`config.mk`:
```
export PLATFORM = asap7
export DESIGN_NAME = serial_add
export DESIGN_NICKNAME = d
export VERILOG_FILES = /design/src/rtl/serial_add_pkg.sv /design/src/rtl/serial_add_full_add_cell.sv /design/src/rtl/serial_add.sv
export SDC_FILE = /design/constraint.sdc
export NUM_CORES = 1
export LEC_CHECK = 0
export CORE_UTILIZATION = 45
export CORNER = BC
export DETAILED_ROUTE_END_ITERATION = 7
export DONT_BUFFER_PORTS = 1
export PLACE_DENSITY = 0.74
export SLEW_MARGIN = 15
export SYNTH_ARGS = -nofsm -noshare
export SYNTH_HDL_FRONTEND = slang
export SYNTH_HIERARCHICAL = 1
export SYNTH_MINIMUM_KEEP_SIZE = 0
export SYNTH_SLANG_ARGS = --single-unit
```
`constraint.sdc`:
```
# times in ps, capacitances in fF
create_clock -name clk -period 390 [get_ports clk]
set_input_delay 58.5 -clock clk [delete_from_list [all_inputs] [get_ports clk]]
set_output_delay 58.5 -clock clk [all_outputs]
set_load 1 [all_outputs]
```
`src/rtl/serial_add_pkg.sv`:
```
// serial_add_pkg: shared FSM state encoding and bit-counter sizing for serial_add.
package serial_add_pkg;
  typedef enum logic {IDLE, RUN} state_t;
  function automatic int cnt_w(input int w);
    return (w > 1) ? $clog2(w) : 1;
  endfunction
endpackage

```
`src/rtl/serial_add_full_add_cell.sv`:
```
// full_add_cell: combinational full adder built from two half-adder stages and an OR.
module full_add_cell (
  input  logic a,
  input  logic b,
  input  logic ci,
  output logic s,
  output logic co
);
  logic s1, c1, c2;
  assign s1 = a ^ b;
  assign c1 = a & b;
  assign s  = s1 ^ ci;
  assign c2 = s1 & ci;
  assign co = c1 | c2;
endmodule

```
`src/rtl/serial_add.sv`:
```
// serial_add: bit-serial LSB-first ripple adder, one bit per clock through a single full-adder cell.
// Define SERIAL_ADD_OVF_EN to add the registered signed-overflow output ovf.
module serial_add
  import serial_add_pkg::*;
#(
  parameter int WIDTH = 8
) (
  input  logic             clk,
  input  logic             rst_n,
  input  logic             start,
  input  logic [WIDTH-1:0] a,
  input  logic [WIDTH-1:0] b,
  input  logic             cin,
  output logic             busy,
  output logic             done,
  output logic [WIDTH-1:0] sum,
  output logic             cout
`ifdef SERIAL_ADD_OVF_EN
  ,
  output logic             ovf
`endif
);
  localparam int CW = cnt_w(WIDTH);
  state_t state_q, state_d;
  logic [WIDTH-1:0] a_q, a_d, b_q, b_d, acc_q, acc_d, sum_q, sum_d, acc_nx;
  logic [CW-1:0] cnt_q, cnt_d;
  logic c_q, c_d, cout_q, cout_d, done_q, done_d, s_bit, c_bit, last;
`ifdef SERIAL_ADD_OVF_EN
  logic ovf_q, ovf_d;
  assign ovf = ovf_q;
`endif
  full_add_cell u_fa (
    .a  (a_q[0]),
    .b  (b_q[0]),
    .ci (c_q),
    .s  (s_bit),
    .co (c_bit)
  );
  // Sum bits enter at the MSB so the word is in place after WIDTH shifts.
  assign acc_nx = (acc_q >> 1) | (WIDTH'(s_bit) << (WIDTH - 1));
  assign last   = (cnt_q == CW'(WIDTH - 1));
  assign busy   = (state_q == RUN);
  assign done   = done_q;
  assign sum    = sum_q;
  assign cout   = cout_q;
  always_comb begin
    state_d = state_q;
    a_d     = a_q;
    b_d     = b_q;
    acc_d   = acc_q;
    c_d     = c_q;
    cnt_d   = cnt_q;
    sum_d   = sum_q;
    cout_d  = cout_q;
    done_d  = 1'b0;
`ifdef SERIAL_ADD_OVF_EN
    ovf_d   = ovf_q;
`endif
    if (state_q == IDLE) begin
      if (start) begin
        a_d     = a;
        b_d     = b;
        c_d     = cin;
        acc_d   = '0;
        cnt_d   = '0;
        state_d = RUN;
      end
    end else begin
      acc_d = acc_nx;
      a_d   = a_q >> 1;
      b_d   = b_q >> 1;
      c_d   = c_bit;
      cnt_d = cnt_q + CW'(1);
      if (last) begin
        sum_d   = acc_nx;
        cout_d  = c_bit;
        done_d  = 1'b1;
        state_d = IDLE;
`ifdef SERIAL_ADD_OVF_EN
        ovf_d   = c_q ^ c_bit;
`endif
      end
    end
  end
  always_ff @(posedge clk or negedge rst_n) begin
    if (!rst_n) begin
      state_q <= IDLE;
      a_q     <= '0;
      b_q     <= '0;
      acc_q   <= '0;
      c_q     <= 1'b0;
      cnt_q   <= '0;
      sum_q   <= '0;
      cout_q  <= 1'b0;
      done_q  <= 1'b0;
`ifdef SERIAL_ADD_OVF_EN
      ovf_q   <= 1'b0;
`endif
    end else begin
      state_q <= state_d;
      a_q     <= a_d;
      b_q     <= b_d;
      acc_q   <= acc_d;
      c_q     <= c_d;
      cnt_q   <= cnt_d;
      sum_q   <= sum_d;
      cout_q  <= cout_d;
      done_q  <= done_d;
`ifdef SERIAL_ADD_OVF_EN
      ovf_q   <= ovf_d;
`endif
    end
  end
endmodule

```
# Word level (Yosys, flattened, before mapping)
# Cells that the tools add are included.
[totals]
input_bits = 20
regBits = 39
output_inout_bits = 11
wordCells = 34
[op_classes]
add_sub_neg = 1
muxes = 15
bitwise = 6
n_reduce_logical = 2
n_eq_ne = 1
[op_table]
columns = ["operator", "count"]
rows = [
  ["8-bit 2-to-1 mux", 6],
  ["7-bit by 8-bit bitwise OR with 8-bit output", 1],
  ["1-bit 2-to-1 mux", 7],
  ["3-bit 2-to-1 mux", 2],
  ["3-bit by 1-bit adder with 3-bit output (second input constant)", 1],
  ["3-bit equality test (second input constant)", 1],
  ["1-bit AND", 2],
  ["2-bit AND reduction", 1],
  ["2-bit nonzero test", 1],
  ["1-bit XOR", 2],
  ["1-bit bitwise OR", 1],
]

# Depth between registers and ports, before layout
# Gate-level depths: netlist of the first run.
[depth]
word_depth = 4
ltp_mapped = 5
ltp_nobuf = 5

# By module
# Netlist of the first run, hierarchy kept.
[modules_own_cells]
columns = ["mod", "n_inst", "seq_area_each_um2", "area_each_um2", "cells_per_inst"]
rows = [
  ["serial_add", 1, 14.405, 26.171, 163],
  ["full_add_cell", 1, 0.000, 0.350, 3],
]

# Worst setup path after synthesis of the first run
# OpenSTA, ideal clock, no wires.
[synth_timing]
path_kind = "reg-to-output"
from = "register state_q (netlist: busy)"
to = "output port busy"
stages_incl_launch_ff = 4
t_arrival_ps = 111.6
required_time_ps = 331.5
n_path_buf = 2
slack_ps = 219.9
cell_sequence = "DFFASRHQNx1 > INVx1 > BUFx3 > BUFx4f"
[synth_lines]
columns = ["element", "line", "rtl"]
rows = [
  ["start: declaration", "serial_add.sv:24", "state_t state_q, state_d;"],
  ["start signal: assignment", "serial_add.sv:100", "state_q <= state_d;"],
  ["end: declaration", "serial_add.sv:14", "output logic busy,"],
]
# No word-level cell between the ends.

# Worst setup path after layout of the first run
[layout_timing]
from = "register state_q (netlist: busy)"
to = "output port busy"
# No word-level cell between the ends.

==> flow_summary.ini, run 1 <==
[run_status]
status = complete, no violations

[sta]
drv_slew = 0
finalClockSkew_ps = 3.53
max-slew-margin-rel_pct = 45.0
timing.final.crit_period_ps = 222
setup_violations = 0
tightest_slew_ps = 176
min_period_over_period_pct = 56.9
hold_viol_final = 0
max_freq_mhz = 4510
rsz0062_at_grt = no
setup_tns_ps = 0

[placement]
portBuffers = 0
dp.final_hpwl_um = 272
gp_congestion = 0.506

[hold_path]
holdPathEnd = b_q[7]
worstHoldPathType = input pin to register
hold_start = b[7]
worstHoldPathCells = 1

[layout]
final_cell_mix = DFFASRHQNx1, TIEHIx1, AOI21x1, INVx1, NAND2x1
nFillCells = 306
area_growth_pct = 12.6
nets = 222
multi_input_area_um2 = 10.1
utilization_pct = 51.9
ff_latch_area_um2 = 14.4
n_antenna_cell = 0
drive_gt1_share_pct = 22.3

[worst_setup_path]
cp_cell_sequence = INVx1
setup.worst_path.start_class = register
crit_slowest_cell = INVx1
crit_family = buffers and inverters
worstSetupPathType = register to output port
r2r_setup_slack_ps = 195
reg2reg_depth = 4
crit_buf_inv = 1
cp_data_required_time_ps = 332
max_stage_delay_ps = 75
r2r-start = busy
worstReg2RegEnd = sum[6]
cp_max_fo = 26
cp.arrival_ps = 163
end_kind = output port

[synthesis]
synth_comb_area_leader = compound AO/OA/AOI/OAI gates
syn-cell-area_um2 = 26.5
yosys.area_share.adder_pct = 0.770
yosys_warnings = 33
syn-mean-instance-area_um2 = 0.160
netlist_instances = 166
ys_types = 25
synth_xor_area_share_pct = 0.605
ys_ff_latch = 38
yosysSeqAreaShare_pct = 54.3
synth_simple_gate_area_share_pct = 14.2
synth_compound_area_share_pct = 22.5

[drt]
vias_per_cell = 6.14
drtAntennaViolNets = 0
dr_total_vias = 1584
drtPass1Iterations = 3
wl_um = 394
drtIter0Drc = 19
drc = 0
wl_per_cell_um = 1.53

[cts]
root_buffer = BUFx2
clock_path_buffers = 2
clock_sinks = 38
h-tree-depth = 2
clk_latency_ps = 39
clk_pin_slew_ps = 25
cts_setup_buffers = 0
numCtsBuffers = 5
cts_tree = done

[floorplan]
pin_count = 31
die_width_um = 9.68
start_util_pct = 46.1
dieHeight_um = 9.68
num_rows = 28
dieArea_um2 = 93.6
coreArea_um2 = 57.6

[power]
p_leak_nw = 12.5
peakVddDrop_uv = 3810
p_per_area_nw_per_um2 = 22500

[grt]
first_global_vias = 1471
grt_pass1_wl_um = 661
grt-ovfl-total = 0
grt_max_degree = 39
grt_util_all_layers_pct = 5.73

[flow_run]
drv_cap = 0
-- what timing repair did --
action                                 CTS  global route
gates resized for setup                  0             0
endpoints found under the hold margin   38             0
hold buffers                             1             0
-- layer usage --
metal	wire length, um	GRT usage (%)	part of all wire, %	vias to the layer above
M7	0	0	0	-
M6	0	0	0	0
M5	24	2.07	6.1	0
M4	45	3.06	11	27
M3	185	10.8	47	89
M2	138	12.4	35	892
M1	-	-	-	576
-- report_power, final --
group / leakage [nW] / switching, mW / internal (mW)
Sequential: 4.36 / 0.0561 / 0.246
Clock: 0.723 / 0.0495 / 0.0533
Combinational: 7.43 / 0.138 / 0.129
-- per-stage QoR --
stage | instances | instance area [um^2] | power (mW) | hold WS, ps | worst slack, ps
5_1_grt | 258 | 29.9 | 0.698 | 20.8 | 161
2_1_floorplan | 203 | 28.1 | 0.556 | 36.6 | 220
3_5_place_dp | 249 | 28.9 | 0.572 | 37.7 | 199
3_3_place_gp | 249 | 28.9 | 0.570 | 37.2 | 201
6_report | 258 | 29.9 | 0.671 | 24.7 | 168
4_1_cts | 258 | 29.9 | 0.675 | 21.7 | 167
-- final cells by class --
class                      count  area share (%)
sequential                    38            48.2
inverter                      20            3.32
tap                           56            5.47
tie                           38            5.56
clock inverter                 1           0.244
clock buffer                   7            2.78
timing repair buffer           2           0.537
multi-input combinational     96            33.9
-- how the worst max path moves through the flow --
stage,slack (ps),startpoint,to,cells past startpoint
3_3_place_gp,201,busy,sum[6],4
5_1_grt,161,busy,busy,1
6_report,168,busy,busy,1
3_5_place_dp,199,busy,sum[6],4
4_1_cts,167,busy,busy,1
2_1_floorplan,220,busy,busy,3
-- cells by family (layout without fill, tap and decap cells) --
| kind of cell | Yosys count | count (layout) |
|---|---|---|
| adder cells (fa/ha/maj) | 1 | 1 |
| AND/OR/NAND/NOR | 43 | 43 |
| other | 1 | 38 |
| flip-flops | 38 | 38 |
| AO/OA/AOI/OAI | 51 | 51 |
| XOR/XNOR | 1 | 1 |
| buffers and inverters | 31 | 30 |
-- cells in the mapped netlist (all sizes together) --
cell        n  area share, %
OA21        2           0.77
FA          1           0.77
AO31        2            1.8
AO32        1           0.44
BUF        11            3.6
XNOR2       1           0.60
AND3        2           0.66
OA211      14            6.2
NOR2        3           0.99
OR2         3           0.99
TIEHI       1           0.16
INV        20            3.7
OR4         1           0.38
OR3         8            2.6
DFFASRHQN  38             54
AO21        6            2.0
OAI21       8            3.5
AOI21      18            7.9
AND2       10            3.3
NAND2      16            5.3
-- registers in the layout (all words and copies together) (netlist names), 3 cells and up --
| register | cells |
|---|---|
| sum | 8 |
| a_q | 8 |
| b_q | 8 |
| acc_q | 7 |
| cnt_q | 3 |
Note: power is estimated with default switching activity, not from simulation.
==> run 2: changes to the inputs <==
==> constraint.sdc (replaced) <==
# times in ps, capacitances in fF
create_clock -name clk -period 220 [get_ports clk]
set_input_delay 33 -clock clk [delete_from_list [all_inputs] [get_ports clk]]
set_output_delay 33 -clock clk [all_outputs]
set_load 1 [all_outputs]
==> run 2 against run 1 <==
Net effect:
- core utilization up 0.84 points
- sequential power up 77%
- highest routed layer unchanged
- clock-buffer cell count unchanged
- register-to-register slack worse by 150 ps
- non-clock buffer count up 6
- routed wire length up 4.8%
- combinational power up 81%
- die area unchanged
- critical path depth up 2
- final area up 1.6%
==> flow_summary.ini, run 2 (synthesis gave the netlist of run 1 again) <==
[run_status]
status = complete, no violations

[floorplan]
start_util_pct = 46.1
dieHeight_um = 9.68
num_rows = 28
die_width_um = 9.68
coreArea_um2 = 57.6
pin_count = 31
dieArea_um2 = 93.6

[sta]
max-slew-margin-rel_pct = 59.7
setup_tns_ps = 0
hold_ws_ps = 2.54
hold_viol_final = 0
drv_slew = 0
tightest_slew_ps = 129
finalClockSkew_ps = 3.80
timing.final.crit_period_ps = 190
min_period_over_period_pct = 86.2
max_freq_mhz = 5270
rsz0062_at_grt = no
setup_violations = 0

[drt]
routed.top_layer = M5
dr_wl_m3_um = 197
vias_per_cell = 6.22
wl_m2_um = 153
m4WireLength_um = 40
drc = 0
drtAntennaViolNets = 0
drtPass1Iterations = 2
wl_per_cell_um = 1.56
drtIter0Drc = 21
wl_um = 413
dr_total_vias = 1641

[worst_setup_path]
r2r_setup_slack_ps = 49
r2r-start = cnt_q[0]
worstSetupStartpoint = busy
cp_data_required_time_ps = 187
cp_max_fo = 18
crit_end = busy
cp.arrival_ps = 157
setup.worst_path.start_class = register
worstSetupPathType = register to output port
reg2reg_depth = 3
end_kind = output port
worstReg2RegEnd = sum[6]

[hold_path]
worstHoldPathType = input pin to register

[flow_run]
drv_cap = 0

[cts]
clk_latency_ps = 39
root_buffer = BUFx2
clock_path_buffers = 2
clock_sinks = 38
h-tree-depth = 2
cts_setup_buffers = 0
clk_pin_slew_ps = 28
cts_tree = done
numCtsBuffers = 5

[layout]
final_cells = 264
fin_area_um2 = 30.4
final_cell_mix = DFFASRHQNx1, TIEHIx1, AOI21x1, INVx1, NAND2x1
nets = 228
n_antenna_cell = 0
area_growth_pct = 14.5
drive_gt1_share_pct = 24.5

[grt]
grt_pass1_wl_um = 654
grt-ovfl-total = 0
first_global_vias = 1474
grt_util_all_layers_pct = 5.70
grt_max_degree = 39

[placement]
dp.final_hpwl_um = 282
gp_congestion = 0.504
placed_area_um2 = 29.2
placedCellCount = 252
portBuffers = 0

[power]
peakVddDrop_uv = 7110
p_total_mw = 1.20
p_leak_nw = 13.0
p_per_area_nw_per_um2 = 39600
[run 2: cell count changes in the layout (fill, tap and decap cells not counted), sizes merged]
cell	change
BUF	+6
[run 2: final cells by class]
| type | count | area, um^2 |
|---|---|---|
| clock inverter | 1 | 0.0729 |
| inverter | 20 | 0.991 |
| clock buffer | 7 | 0.831 |
| sequential | 38 | 14.4 |
| tap | 56 | 1.63 |
| multi-input combinational | 96 | 10.1 |
| timing repair buffer | 8 | 0.642 |
| tie | 38 | 1.66 |
| fill | 301 | 27.2 |
[run 2: worst max-delay path, cell delays in order (launching register included)]
cell and delay, ps:
DFFASRHQNx1 51, BUFx3 24, INVx1 12, BUFx3 27
[run 2: routing by layer]
metal,up-vias,GRT usage [%]
M4,29,2.48
M7,-,0
M1,588,-
M3,100,10.5
M5,0,2.58
M6,0,0
M2,924,12.6
[run 2: through the flow]
stage	worst slack [ps]	util, %
final	30.3	52.7
after global routing	23.0	52.7
after CTS	30.3	52.7
after detailed placement	52.7	50.7
after global placement	55.8	50.7
after floorplan	74.6	-
[run 2: power by group]
| group | switching (mW) | leakage (nW) | internal, mW |
|---|---|---|---|
| Combinational | 0.249 | 7.87 | 0.232 |
| Sequential | 0.0997 | 4.36 | 0.436 |
| Clock | 0.0899 | 0.723 | 0.0947 |
| Total | 0.439 | 13.0 | 0.763 |
[run 2: worst min path at each step]
| stage | from | endpoint | slack, ps | cells past startpoint |
|---|---|---|---|---|
| finish | start | a_q[2] | 3 | 2 |
| global route | start | a_q[1] | 0.9 | 2 |
| CTS | start | a_q[1] | 2 | 2 |
| detailed placement | rst_n | b_q[1] | 17 | 0 |
| global placement | rst_n | b_q[1] | 17 | 0 |
| floorplan | rst_n | a_q[0] | 16 | 0 |
[run 2: repair_timing]
action,CTS,global route
hold endpoints to repair,48,0
gates resized for setup,0,0
hold buffers,4,0
==> run 3: changes to the inputs <==
--- a/config.mk
+++ b/config.mk
@@ -5,6 +5,7 @@
 export SDC_FILE = /design/constraint.sdc
 export NUM_CORES = 1
 export LEC_CHECK = 0
+export ABC_AREA = 1
 export CORE_UTILIZATION = 45
 export CORNER = BC
 export DETAILED_ROUTE_END_ITERATION = 7
==> run 3 against run 2 <==
Net effect:
- sequential power fell by 18%
- critical path type is now register to register
- largest cell class unchanged
- register-to-register slack improved by 3 ps
- global-route usage rose by 0.061 points
- clock-buffer cell count rose by 1
- highest routed layer unchanged
==> flow_summary.ini, run 3 <==
[placement]
placed_area_um2 = 31.2
dp.final_hpwl_um = 303
portBuffers = 0
gp_congestion = 0.538

[sta]
timing.final.crit_period_ps = 167
drv_slew = 0
tightest_slew_ps = 131
finalClockSkew_ps = 3.39
setup_tns_ps = 0
rsz0062_at_grt = no
max_freq_mhz = 5970
setup_violations = 0
min_period_over_period_pct = 76.1
max-slew-margin-rel_pct = 59.2
hold_viol_final = 0

[drt]
vias_per_cell = 5.45
drc = 0
drtAntennaViolNets = 0
drtIter0Drc = 41
drtPass1Iterations = 3
m4WireLength_um = 37
dr_total_vias = 1641
wl_per_cell_um = 1.45
dr_wl_m3_um = 212
routed.top_layer = M5
wl_um = 435
wl_m2_um = 169

[cts]
clock_sinks = 38
numCtsBuffers = 5
h-tree-depth = 2
clk_latency_ps = 39
clk_pin_slew_ps = 26
root_buffer = BUFx2
cts_tree = done
clock_path_buffers = 2
cts_resized = 0

[synthesis]
yosysSeqAreaShare_pct = 49.4
yosys_warnings = 33
synthTopCellsByArea = DFFASRHQNx1, NAND2x1, AOI22x1
ys_ff_latch = 38
syn-mean-instance-area_um2 = 0.157
yosysMostFrequentCell = NAND2x1
syn-cell-area_um2 = 29.2
synth_commonest_cells = NAND2x1, DFFASRHQNx1, INVx1
ys.flop_type = DFFASRHQNx1
yosysTopAreaCellShare_pct = 49.4
synth_top_cell_by_area = DFFASRHQNx1
async_flop_share_pct = 100
ys_types = 24
netlist_instances = 186

[power]
p_per_area_nw_per_um2 = 33800
p_leak_nw = 14.5
peakVddDrop_uv = 6730

[worst_setup_path]
reg2reg_depth = 4
crit_buf_inv = 1
max_stage_delay_ps = 53
crit_cells = 4
cp_max_fo = 26
end_kind = register
cp_cell_sequence = INVx4 > NOR2x2 > NAND2x1 > NAND2x1
cp.arrival_ps = 193
crit_top_cell = NAND2x1
worstSetupPathType = register to register
crit_family = simple AND/OR/NAND/NOR gates
cp_data_required_time_ps = 246
crit_slowest_cell = DFFASRHQNx1
setup.worst_path.start_class = register

[floorplan]
dieHeight_um = 10.1
start_util_pct = 46.6
coreArea_um2 = 62.6
pin_count = 31
die_width_um = 10.1
num_rows = 29
dieArea_um2 = 101

[layout]
n_antenna_cell = 0
drive_gt1_share_pct = 19.3
fin_area_um2 = 33.6
final_common_cell = NAND2x1
final_cell_mix = NAND2x1, DFFASRHQNx1, TIEHIx1, INVx1, BUFx2
area_growth_pct = 15.1
nets = 263
nFillCells = 334

[grt]
grt-ovfl-total = 0
grt_pass1_wl_um = 733
grt_util_all_layers_pct = 5.76
grt_max_degree = 39
first_global_vias = 1654

[flow_run]
drv_cap = 0

[run_status]
status = complete, no violations

[hold_path]
worstHoldPathType = input pin to register
worstHoldPathCells = 3
==> run 3: path summary, 6_finish.rpt <==
kind	startpoint	end	slack, ps
setup / recovery	busy	b_q[6]	53
hold / removal	b[1]	b_q[1]	2
setup reg to reg	busy	b_q[6]	53
hold reg to reg	a_q[6]	a_q[5]	47
max in group asynchronous	rst_n	sum[4]	177
min in group asynchronous	rst_n	a_q[1]	10
==> run 3: cells by family after synthesis <==
logic type / after synthesis / synth area share (%)
adder cells (fa/ha/maj): 1 / 0.700
AO/OA/AOI/OAI: 37 / 17.0
other: 1 / 0.150
buffers and inverters: 50 / 11.1
AND/OR/NAND/NOR: 59 / 21.6
flip-flops: 38 / 49.4
==> run 3: report_power, final <==
part / internal, mW / switching [mW]
combinational: 0.173 / 0.353
sequential: 0.378 / 0.0588
clock: 0.0875 / 0.0850
total: 0.638 / 0.497
==> run 3: timing repair <==
item	in CTS	in global routing
hold buffers	19	2
setup buffers	0	0
endpoints found under the setup margin	0	0
endpoints found under the hold margin	56	2
==> run 3: worst reg2reg max path, delay by kind of cell, from the launching register on <==
kind / cells / stage delay [ps]
buffers and inverters: 1 / 23
DFF: 1 / 53
and+or+nand+nor: 3 / 80
==> run 3: routing by layer <==
metal / up-vias / global-route usage (%)
M1: 649 / -
M2: 909 / 12.2
M3: 65 / 11.4
M4: 18 / 2.61
M5: 0 / 1.96
M6: 0 / 0
M7: - / 0
==> run 3: through the flow <==
| stage | std cells | worst slack, ps | util [%] | power (mW) | hold WS (ps) |
|---|---|---|---|---|---|
| 5_1_grt | 301 | 48.5 | 53.7 | 1.18 | 0.0897 |
| 6_report | 301 | 52.6 | 53.7 | 1.13 | 1.55 |
| 2_1_floorplan | 223 | 80.9 | - | 0.967 | 16.1 |
| 3_3_place_gp | 272 | 57.5 | 49.9 | 0.953 | 16.9 |
| 3_5_place_dp | 272 | 56.5 | 49.9 | 0.960 | 17.1 |
| 4_1_cts | 299 | 54.3 | 53.4 | 1.14 | 1.05 |
==> run 3: area by class of cell <==
| type | instances | area, um^2 | share of cell area (%) |
|---|---|---|---|
| clock buffers | 8 | 0.846 | 2.52 |
| inverters | 39 | 1.81 | 5.38 |
| multi-input cells | 97 | 11.5 | 34.2 |
| flip-flops and latches | 38 | 14.4 | 42.9 |
| well taps | 58 | 1.69 | 5.03 |
| tie cells | 38 | 1.66 | 4.95 |
| repair buffers | 23 | 1.71 | 5.08 |
